### config.mk
export PLATFORM = ihp-sg13g2
export DESIGN_NAME = sad_search_ctrl
export DESIGN_NICKNAME = d
export VERILOG_FILES = /design/src/rtl/sad_search_ctrl.sv
export SDC_FILE = /design/constraint.sdc
export NUM_CORES = 1
export LEC_CHECK = 0
export BUFFER_PORTS_ARGS = -buffer_cell sg13g2_buf_2
export CORE_MARGIN = 22
export CORE_UTILIZATION = 25
export CTS_BUF_LIST = sg13g2_buf_8
export DETAILED_ROUTE_END_ITERATION = 10
export HOLD_SLACK_MARGIN = 0.03
export PLACE_DENSITY_LB_ADDON = 0.25
export SLEW_MARGIN = 20
export SYNTH_ARGS = -nofsm -noshare
export SYNTH_HDL_FRONTEND = slang
export SYNTH_SLANG_ARGS = --single-unit
### constraint.sdc
create_clock -name clk -period 1.9 [get_ports clk]
set_input_delay 0.095 -clock clk [delete_from_list [all_inputs] [get_ports clk]]
set_output_delay 0.095 -clock clk [all_outputs]
set_load 0.02 [all_outputs]
### src/rtl/sad_search_ctrl.sv
// Block-matching search sequencer: launches one SAD per candidate and tracks the minimum.
// Optional per-candidate watchdog enabled by defining SAD_SEARCH_TIMEOUT_EN.
`timescale 1ns/1ps
module sad_search_ctrl #(
  parameter int unsigned SAD_W       = 32,
  parameter int unsigned TIMEOUT_CYC = 1024
) (
  input  logic             clk,
  input  logic             rst,
  input  logic             start,
  input  logic [7:0]       num_cand,
  output logic             sad_go,
  output logic [7:0]       cand_idx,
  input  logic             sad_done,
  input  logic [SAD_W-1:0] sad_val,
  output logic             busy,
  output logic             done,
  output logic [SAD_W-1:0] best_sad,
  output logic [7:0]       best_idx,
  output logic             found,
  output logic             err
);

  localparam int unsigned IDX_W = 8;

  typedef enum logic [1:0] {S_IDLE, S_LAUNCH, S_WAIT, S_FIN} state_t;

  if (TIMEOUT_CYC < 1) begin : g_bad_timeout
    $error("TIMEOUT_CYC must be at least 1");
  end

  state_t             state_q, state_d;
  logic [IDX_W-1:0]   num_q, num_d;
  logic [IDX_W-1:0]   cand_idx_q, cand_idx_d;
  logic [SAD_W-1:0]   best_sad_q, best_sad_d;
  logic [IDX_W-1:0]   best_idx_q, best_idx_d;
  logic               found_q, found_d;
  logic               err_q, err_d;
  logic               sad_go_q, sad_go_d;
  logic               busy_q, busy_d;
  logic               done_q, done_d;
  logic               timeout_c;

`ifdef SAD_SEARCH_TIMEOUT_EN
  localparam int unsigned CNT_W = $clog2(TIMEOUT_CYC + 1);

  logic [CNT_W-1:0] cnt_q, cnt_d;

  // Counts WAIT cycles for the candidate in flight
  always_comb begin
    cnt_d = cnt_q;
    if (state_q == S_LAUNCH) begin
      cnt_d = '0;
    end else if (state_q == S_WAIT) begin
      cnt_d = cnt_q + CNT_W'(1);
    end
  end

  assign timeout_c = (state_q == S_WAIT) && !sad_done &&
                     (cnt_q == CNT_W'(TIMEOUT_CYC - 1));

  always_ff @(posedge clk or posedge rst) begin
    if (rst) begin
      cnt_q <= '0;
    end else begin
      cnt_q <= cnt_d;
    end
  end
`else
  assign timeout_c = 1'b0;
`endif

  always_comb begin
    state_d    = state_q;
    num_d      = num_q;
    cand_idx_d = cand_idx_q;
    best_sad_d = best_sad_q;
    best_idx_d = best_idx_q;
    found_d    = found_q;
    err_d      = err_q;

    case (state_q)
      S_IDLE: begin
        if (start) begin
          num_d      = num_cand;
          cand_idx_d = '0;
          best_sad_d = '1;
          best_idx_d = '0;
          found_d    = 1'b0;
          err_d      = 1'b0;
          state_d    = (num_cand == '0) ? S_FIN : S_LAUNCH;
        end
      end
      S_LAUNCH: state_d = S_WAIT;
      S_WAIT: begin
        if (sad_done) begin
          // Strict compare keeps the earliest index on ties
          if (!found_q || (sad_val < best_sad_q)) begin
            best_sad_d = sad_val;
            best_idx_d = cand_idx_q;
          end
          found_d = 1'b1;
          if (cand_idx_q == num_q - IDX_W'(1)) begin
            state_d = S_FIN;
          end else begin
            cand_idx_d = cand_idx_q + IDX_W'(1);
            state_d    = S_LAUNCH;
          end
        end else if (timeout_c) begin
          err_d   = 1'b1;
          state_d = S_FIN;
        end
      end
      S_FIN:   state_d = S_IDLE;
      default: state_d = S_IDLE;
    endcase

    sad_go_d = (state_d == S_LAUNCH);
    busy_d   = (state_d != S_IDLE);
    // An empty search spends its single busy cycle in FIN; done follows one cycle later
    done_d   = ((state_q == S_WAIT) && (state_d == S_FIN)) ||
               ((state_q == S_FIN) && !done_q);
  end

  always_ff @(posedge clk or posedge rst) begin
    if (rst) begin
      state_q    <= S_IDLE;
      num_q      <= '0;
      cand_idx_q <= '0;
      best_sad_q <= '1;
      best_idx_q <= '0;
      found_q    <= 1'b0;
      err_q      <= 1'b0;
      sad_go_q   <= 1'b0;
      busy_q     <= 1'b0;
      done_q     <= 1'b0;
    end else begin
      state_q    <= state_d;
      num_q      <= num_d;
      cand_idx_q <= cand_idx_d;
      best_sad_q <= best_sad_d;
      best_idx_q <= best_idx_d;
      found_q    <= found_d;
      err_q      <= err_d;
      sad_go_q   <= sad_go_d;
      busy_q     <= busy_d;
      done_q     <= done_d;
    end
  end

  assign sad_go   = sad_go_q;
  assign cand_idx = cand_idx_q;
  assign busy     = busy_q;
  assign done     = done_q;
  assign best_sad = best_sad_q;
  assign best_idx = best_idx_q;
  assign found    = found_q;
  assign err      = err_q;

endmodule

==> metrics.txt, run 1 <==
Avg WL per Cell=29.2 µm; Crit. path cell count=8; largest net degree at the start of global routing=17; Layout Skew=0.00365 ns; fin. max-slew vios=0; initial antenna violation count=0; placed standard-cell area=0.00745 mm²; Yosys top cell by area=dfrbpq_1; Tapcell Cnt=0; Die Height=206 µm; Routed WL=15100 µm; Worst Path Required=2.00 ns; total internal power=4.09 mW; Post-synth top flop=dfrbpq_1; input/output buffers=95; RSZ-0062 raised after global routing=false; row count=42; Rel. slew slack=0.860; drt initial violations=86; Hold Path Depth=3; min setup slack post-route=0.260 ns; first-pass GRT wire length=22400 µm; die area=0.0426 mm²; Worst path max stage delay=0.22 ns; MaxCap Viol Count=0; First-pass DRT Iterations=4; share of the synthesized area in the top cell type=0.460; Hold Violations, Final=0; Final setup violation count=0; Clock Latency Late Sink=0.22 ns; critical path arrival=1.74 ns; max-fanout violation count=1; Yosys reg bits=62; most frequent cell after synthesis=dfrbpq_1; Final min period=1.64 ns; switching part of the total=0.296; Hold Path Origin=num_cand[4]; failing checks=max-fanout violations; H-tree Lvls=4; Max Clock Freq=0.610 GHz; Clk pwr share=0.177; worst path cell trace=nor2b_1, nand2_1, nor3_2, and4_1, a21o_1, buf_2, buf_4, mux2_1; Post-synth top cells=62 x dfrbpq_1, 50 x nor2_1, 49 x mux2_1; crit path launch type=flip-flop; Seq pwr share=0.482; CP Capture Type=flip-flop; worst reg2reg startpoint=state_q[1]; Post-Syn Nets=437; layout cell share with drive strength beyond 1=0.235; Detail Placement HPWL=12400 µm; largest cells by area after synthesis=dfrbpq_1 46%, mux2_1 13%, nor2_1 5.5%; PD cells=738 mW/mm²; worst slew pin tran=0.351 ns; io pins=97; CTS tree=built; Netlist Area Pre-Place=0.00660 mm²; mean post-synth cell area=16.8 µm²; Worst Setup Path Type=reg -> reg; Logic pwr share=0.340; Root Driver=buf_8; Area Overhead vs Synth=19.2%; Routed Antenna Nets=0; RR Endpoint=best_sad[5]; Avg Vias per Cell=5.64; maximum vdd drop=4400 µV; n_diodes=0; vias in the first global route=3156; fin crit share=0.863; Tot GR Track Use=0.0483; routed via count=2925; status=finished with violations; R2R depth=8; Core Area=0.0258 mm²; Synth Warn #=1; TritonCTS Buffers=17; CTS max path bufs=2; sequential element share of the synthesized area=0.460; Buf+Inv Stages, Crit Path=2; Reg2Reg Setup Slack=0.26 ns; Sink Count=62; Pleak=1140 nW; Hold Path Class=in -> reg; DP Worst Slack=0.133 ns; final setup TNS=0 ns; Remaining DRCs=0; synth unique cells=33; Clock transition at path regs=0.03 ns; starting density of the core=0.256; Syn Inst Count=393; die width=206 µm; global route overflow=0; Crit-path slowest cell=dfrbpq_1; Largest delay share family, worst path=simple AND/OR/NAND/NOR gates; gp weighted congestion=0.523; Nets=563; CP max FO=8; hold path endpoint=num_q[4]; fin area=0.00787 mm²; Hold Buf Count CTS=0; P_sw=1.72 mW
metal layers:
layer	global-route usage	routed length [µm]	vias to the layer above
Metal1	-	-	1603
Metal2	0.117	7950	1302
Metal3	0.0806	7090	20
Metal4	0	110	0
Metal5	0	0	-
power by group through the flow:
stage | Sequential [mW] | Clock (mW) | Combinational [mW]
floorplan | 2.75 | 0 | 1.47
global placement | 2.82 | 0 | 1.99
detailed placement | 2.83 | 0 | 2.00
CTS | 2.81 | 1.06 | 2.02
global route | 2.87 | 1.11 | 2.18
finish | 2.80 | 1.03 | 1.98
worst max-delay path by stage:
stage	start	to	slack, ns
CTS	state_q[1]	best_idx[2]	0.13
finish	state_q[1]	best_sad[5]	0.26
global placement	state_q[1]	best_idx[2]	0.21
global route	state_q[1]	best_sad[1]	0.05
floorplan	cand_idx[1]	cand_idx[5]	0.50
detailed placement	state_q[1]	best_idx[3]	0.13
layout by cell type (no fill, tap or decap), types with 11 or more instances in the layout:
| cell type | instances |
|---|---|
| buf_1 | 26 |
| inv_1 | 49 |
| a22oi_1 | 12 |
| buf_8 | 17 |
| and2_1 | 11 |
| buf_2 | 98 |
| nor2_1 | 50 |
| o21ai_1 | 18 |
| nand2_1 | 13 |
| dfrbpq_1 | 62 |
| mux2_1 | 49 |
| xnor2_1 | 15 |
| xor2_1 | 15 |
what timing repair did:
action                     in CTS  in global routing
setup endpoints to repair       0                  9
resized for setup               0                  2
setup buffers                   0                  0
tightest hold or removal path, stage by stage:
cell     delay, ns
buf_2         0.06
nand2_1       0.05
o21ai_1       0.04
per-stage QoR:
stage / power (mW) / hold slack, ns / utilization / instances
final: 5.81 / 0.0650 / 0.305 / 519
after global placement: 4.81 / 0.290 / 0.289 / 500
after floorplan: 4.22 / 0.191 / - / 393
after detailed placement: 4.83 / 0.290 / 0.289 / 500
after global routing: 6.16 / 0.0434 / 0.305 / 519
after CTS: 5.89 / 0.0500 / 0.305 / 519
layout make-up:
type                            instances  area, µm²
Inverter                               47        256
Clock inverter                          2       10.9
Tie cell                                1       7.26
Timing Repair Buffer                  125       1090
Sequential cell                        62       3040
Multi-Input combinational cell        265       3060
Clock buffer                           17        401
Fill cell                            1787      17900
cells by family (layout without fill, tap and decap cells):
group | count (synthesis) | after routing | share of synthesized area
other | 1 | 1 | 0.00110
muxes | 51 | 51 | 0.141
DFF | 62 | 62 | 0.460
AOI/OAI and AO/OA | 49 | 49 | 0.0772
xor gates and xnor gates | 30 | 30 | 0.0660
and+or+nand+nor | 135 | 135 | 0.179
buffers and inverters | 65 | 191 | 0.0756
registers in the layout, summed over array words and instances, names as in the netlist:
signal / count
best_sad: 32
best_idx: 8
cand_idx: 8
num_q: 8
state_q: 2
busy: 1
done: 1
found: 1
sad_go: 1
Note: power is estimated with default switching activity, not from simulation.
==> inputs of run 2 (changes only) <==
--- a/config.mk
+++ b/config.mk
@@ -10,6 +10,7 @@
 export CORE_UTILIZATION = 25
 export CTS_BUF_LIST = sg13g2_buf_8
 export DETAILED_ROUTE_END_ITERATION = 10
+export GPL_TIMING_DRIVEN = 0
 export HOLD_SLACK_MARGIN = 0.03
 export PLACE_DENSITY_LB_ADDON = 0.25
 export SLEW_MARGIN = 20
==> metrics.txt, run 2 (synthesis results as in run 1) <==
maximum vdd drop=5890 µV (+34%); Layout Skew=0.00604 ns (+0.00239 ns); global route overflow=0 (unchanged); Sink Count=62 (unchanged); CTS max path bufs=2 (unchanged); # Post-CTS Setup Buffers=0 (unchanged); Remaining DRCs=0 (unchanged); Max Clock Freq=0.561 GHz (-7.9%); Hold Path Class=in -> reg; status=finished with violations; Final setup violation count=0 (unchanged); Routed Antenna Nets=0 (unchanged); commonest non-fill, non-tap cells in the layout=99 x buf_2, 62 x dfrbpq_1, 50 x nor2_1; H-tree Lvls=4 (unchanged); PD cells=740 mW/mm² (+0.28%); fin crit share=0.937 (+0.0741); crit path launch type=flip-flop; die width=206 µm (unchanged); Tapcell Cnt=0 (unchanged); gp weighted congestion=0.527 (+0.82%); Avg Vias per Cell=5.69 (+0.97%); io pins=97 (unchanged); commonest non-fill, non-tap cell in the layout=buf_2; R2R depth=11 (+3); row count=42 (unchanged); first-pass GRT wire length=23600 µm (+5.2%); Clock transition at path regs=0.03 ns (about the same); Largest register FFs=32 (unchanged); Worst Setup Path Type=reg -> reg; CP max FO=8 (unchanged); Rel. slew slack=0.896 (+0.0358); Avg WL per Cell=29.5 µm (+1.1%); First-pass DRT Iterations=4 (unchanged); RR Endpoint=best_sad[29]; failing checks=max-fanout violations; Core Area=0.0258 mm² (unchanged); Nets=574 (+2.0%); post-layout util=0.314 (+0.00881); Worst Path Required=2.01 ns (about the same); Hold Violations, Final=0 (unchanged); Reg2Reg Setup Slack=0.12 ns (-0.14 ns); CP Capture Type=flip-flop; RSZ-0062 raised after global routing=false; Hold Path Origin=num_cand[3]; routed via count=3016 (+3.1%); critical path arrival=1.89 ns (+0.15 ns); worst path cell trace=nor2b_1, buf_4, buf_2, nand2_2, nor3_1, and4_1, a21o_1, buf_4, buf_8, buf_2, mux2_1; n_diodes=0 (unchanged); Crit-path slowest cell=dfrbpq_1; Final min period=1.78 ns (+0.141 ns); CTS tree=built; final setup TNS=0 ns (unchanged); layout cell share with drive strength beyond 1=0.255 (+0.0196); # fillers=1748 (-2.2%); Routed WL=15600 µm (+3.2%); Clock Latency Late Sink=0.23 ns (about the same); hold path endpoint=num_q[3]; Area Overhead vs Synth=22.7%; Detail Placement HPWL=12700 µm (+2.5%); initial antenna violation count=0 (unchanged); max-fanout violation count=1 (unchanged); Largest delay share family, worst path=buffers and inverters; Hold Path Depth=2 (-1); die area=0.0426 mm² (unchanged); MaxCap Viol Count=0 (unchanged); drt initial violations=115 (+34%); Pleak=1140 nW (-0.19%); fin. max-slew vios=0 (unchanged); Buf+Inv Stages, Crit Path=5 (+3); Tot GR Track Use=0.0510 (+0.00273); worst reg2reg startpoint=state_q[1]; Worst path max stage delay=0.22 ns (about the same); starting density of the core=0.256 (unchanged); worst slew pin tran=0.261 ns (-0.0898 ns); input/output buffers=95 (unchanged); vias in the first global route=3248 (+2.9%); Root Driver=buf_8; largest net degree at the start of global routing=17 (unchanged); TritonCTS Buffers=17 (unchanged); Die Height=206 µm (unchanged)
==> run 2: cell types whose count changed in the layout (fill, tap and decap cells not counted), sizes merged <==
cell / before / now
dlygate4sd3: 0 / 1
buf: 142 / 152
==> run 2: area by class of cell <==
class | instances | area, µm² | share of cell area
plain buffers | 18 | 243 | 0.0300
clock buffers | 17 | 401 | 0.0495
clock inverters | 2 | 10.9 | 0.00134
inverters | 47 | 256 | 0.0316
multi-input cells | 265 | 3080 | 0.381
flip-flops and latches | 62 | 3040 | 0.375
tie cells | 1 | 7.26 | 0.000897
repair buffers | 118 | 1060 | 0.131
==> run 2: worst reg2reg max path, delay by kind of cell, from the launching register on <==
family | cells | stage delay (ns)
AOI/OAI and AO/OA | 1 | 0.11
buffers and inverters | 5 | 0.59
DFF | 1 | 0.22
muxes | 1 | 0.19
and+or+nand+nor | 4 | 0.56
==> run 2: stage by stage <==
stage                     worst slack, ns  total power, mW  area (µm²)  std cells  hold slack, ns
final                               0.119             5.99        8090        530          0.0633
after global routing               0.0190             6.38        8090        530          0.0333
after CTS                          0.0509             6.09        8070        530          0.0357
after detailed placement           -0.199             5.01        7620        510           0.282
after global placement             -0.134             4.92        7460        488           0.268
after floorplan                     0.502             4.22        6600        393           0.191
==> run 2: metal layers <==
layer / share of wire / wire length [µm] / track usage / up-vias
Metal1: - / - / - / 1635
Metal3: 0.47 / 7370 / 0.0852 / 27
Metal4: 0.0086 / 134 / 0 / 0
Metal5: 0 / 0 / 0 / -
Metal2: 0.52 / 8120 / 0.123 / 1354
==> run 2: worst max path at each step <==
stage | from | to | slack [ns] | cells after the start
2_1_floorplan | cand_idx[1] | cand_idx[5] | 0.50 | 9
3_3_place_gp | rst | num_q[2] | -0.13 | 2
3_5_place_dp | state_q[1] | best_sad[8] | -0.20 | 12
4_1_cts | state_q[1] | best_sad[8] | 0.05 | 11
5_1_grt | state_q[1] | best_sad[24] | 0.02 | 11
6_report | state_q[1] | best_sad[29] | 0.12 | 11
==> run 2: where the power goes <==
group / total (mW) / internal [mW] / switching, mW
combinational: 2.18 / 1.10 / 1.08
sequential: 2.78 / 2.46 / 0.313
clock: 1.04 / 0.652 / 0.384
total: 5.99 / 4.21 / 1.78
==> run 2: timing repair <==
item,CTS,global route
endpoints found under the setup margin,32,32
pin swaps,0,0
hold buffers,1,0
endpoints found under the hold margin,1,0
resized for setup,7,3
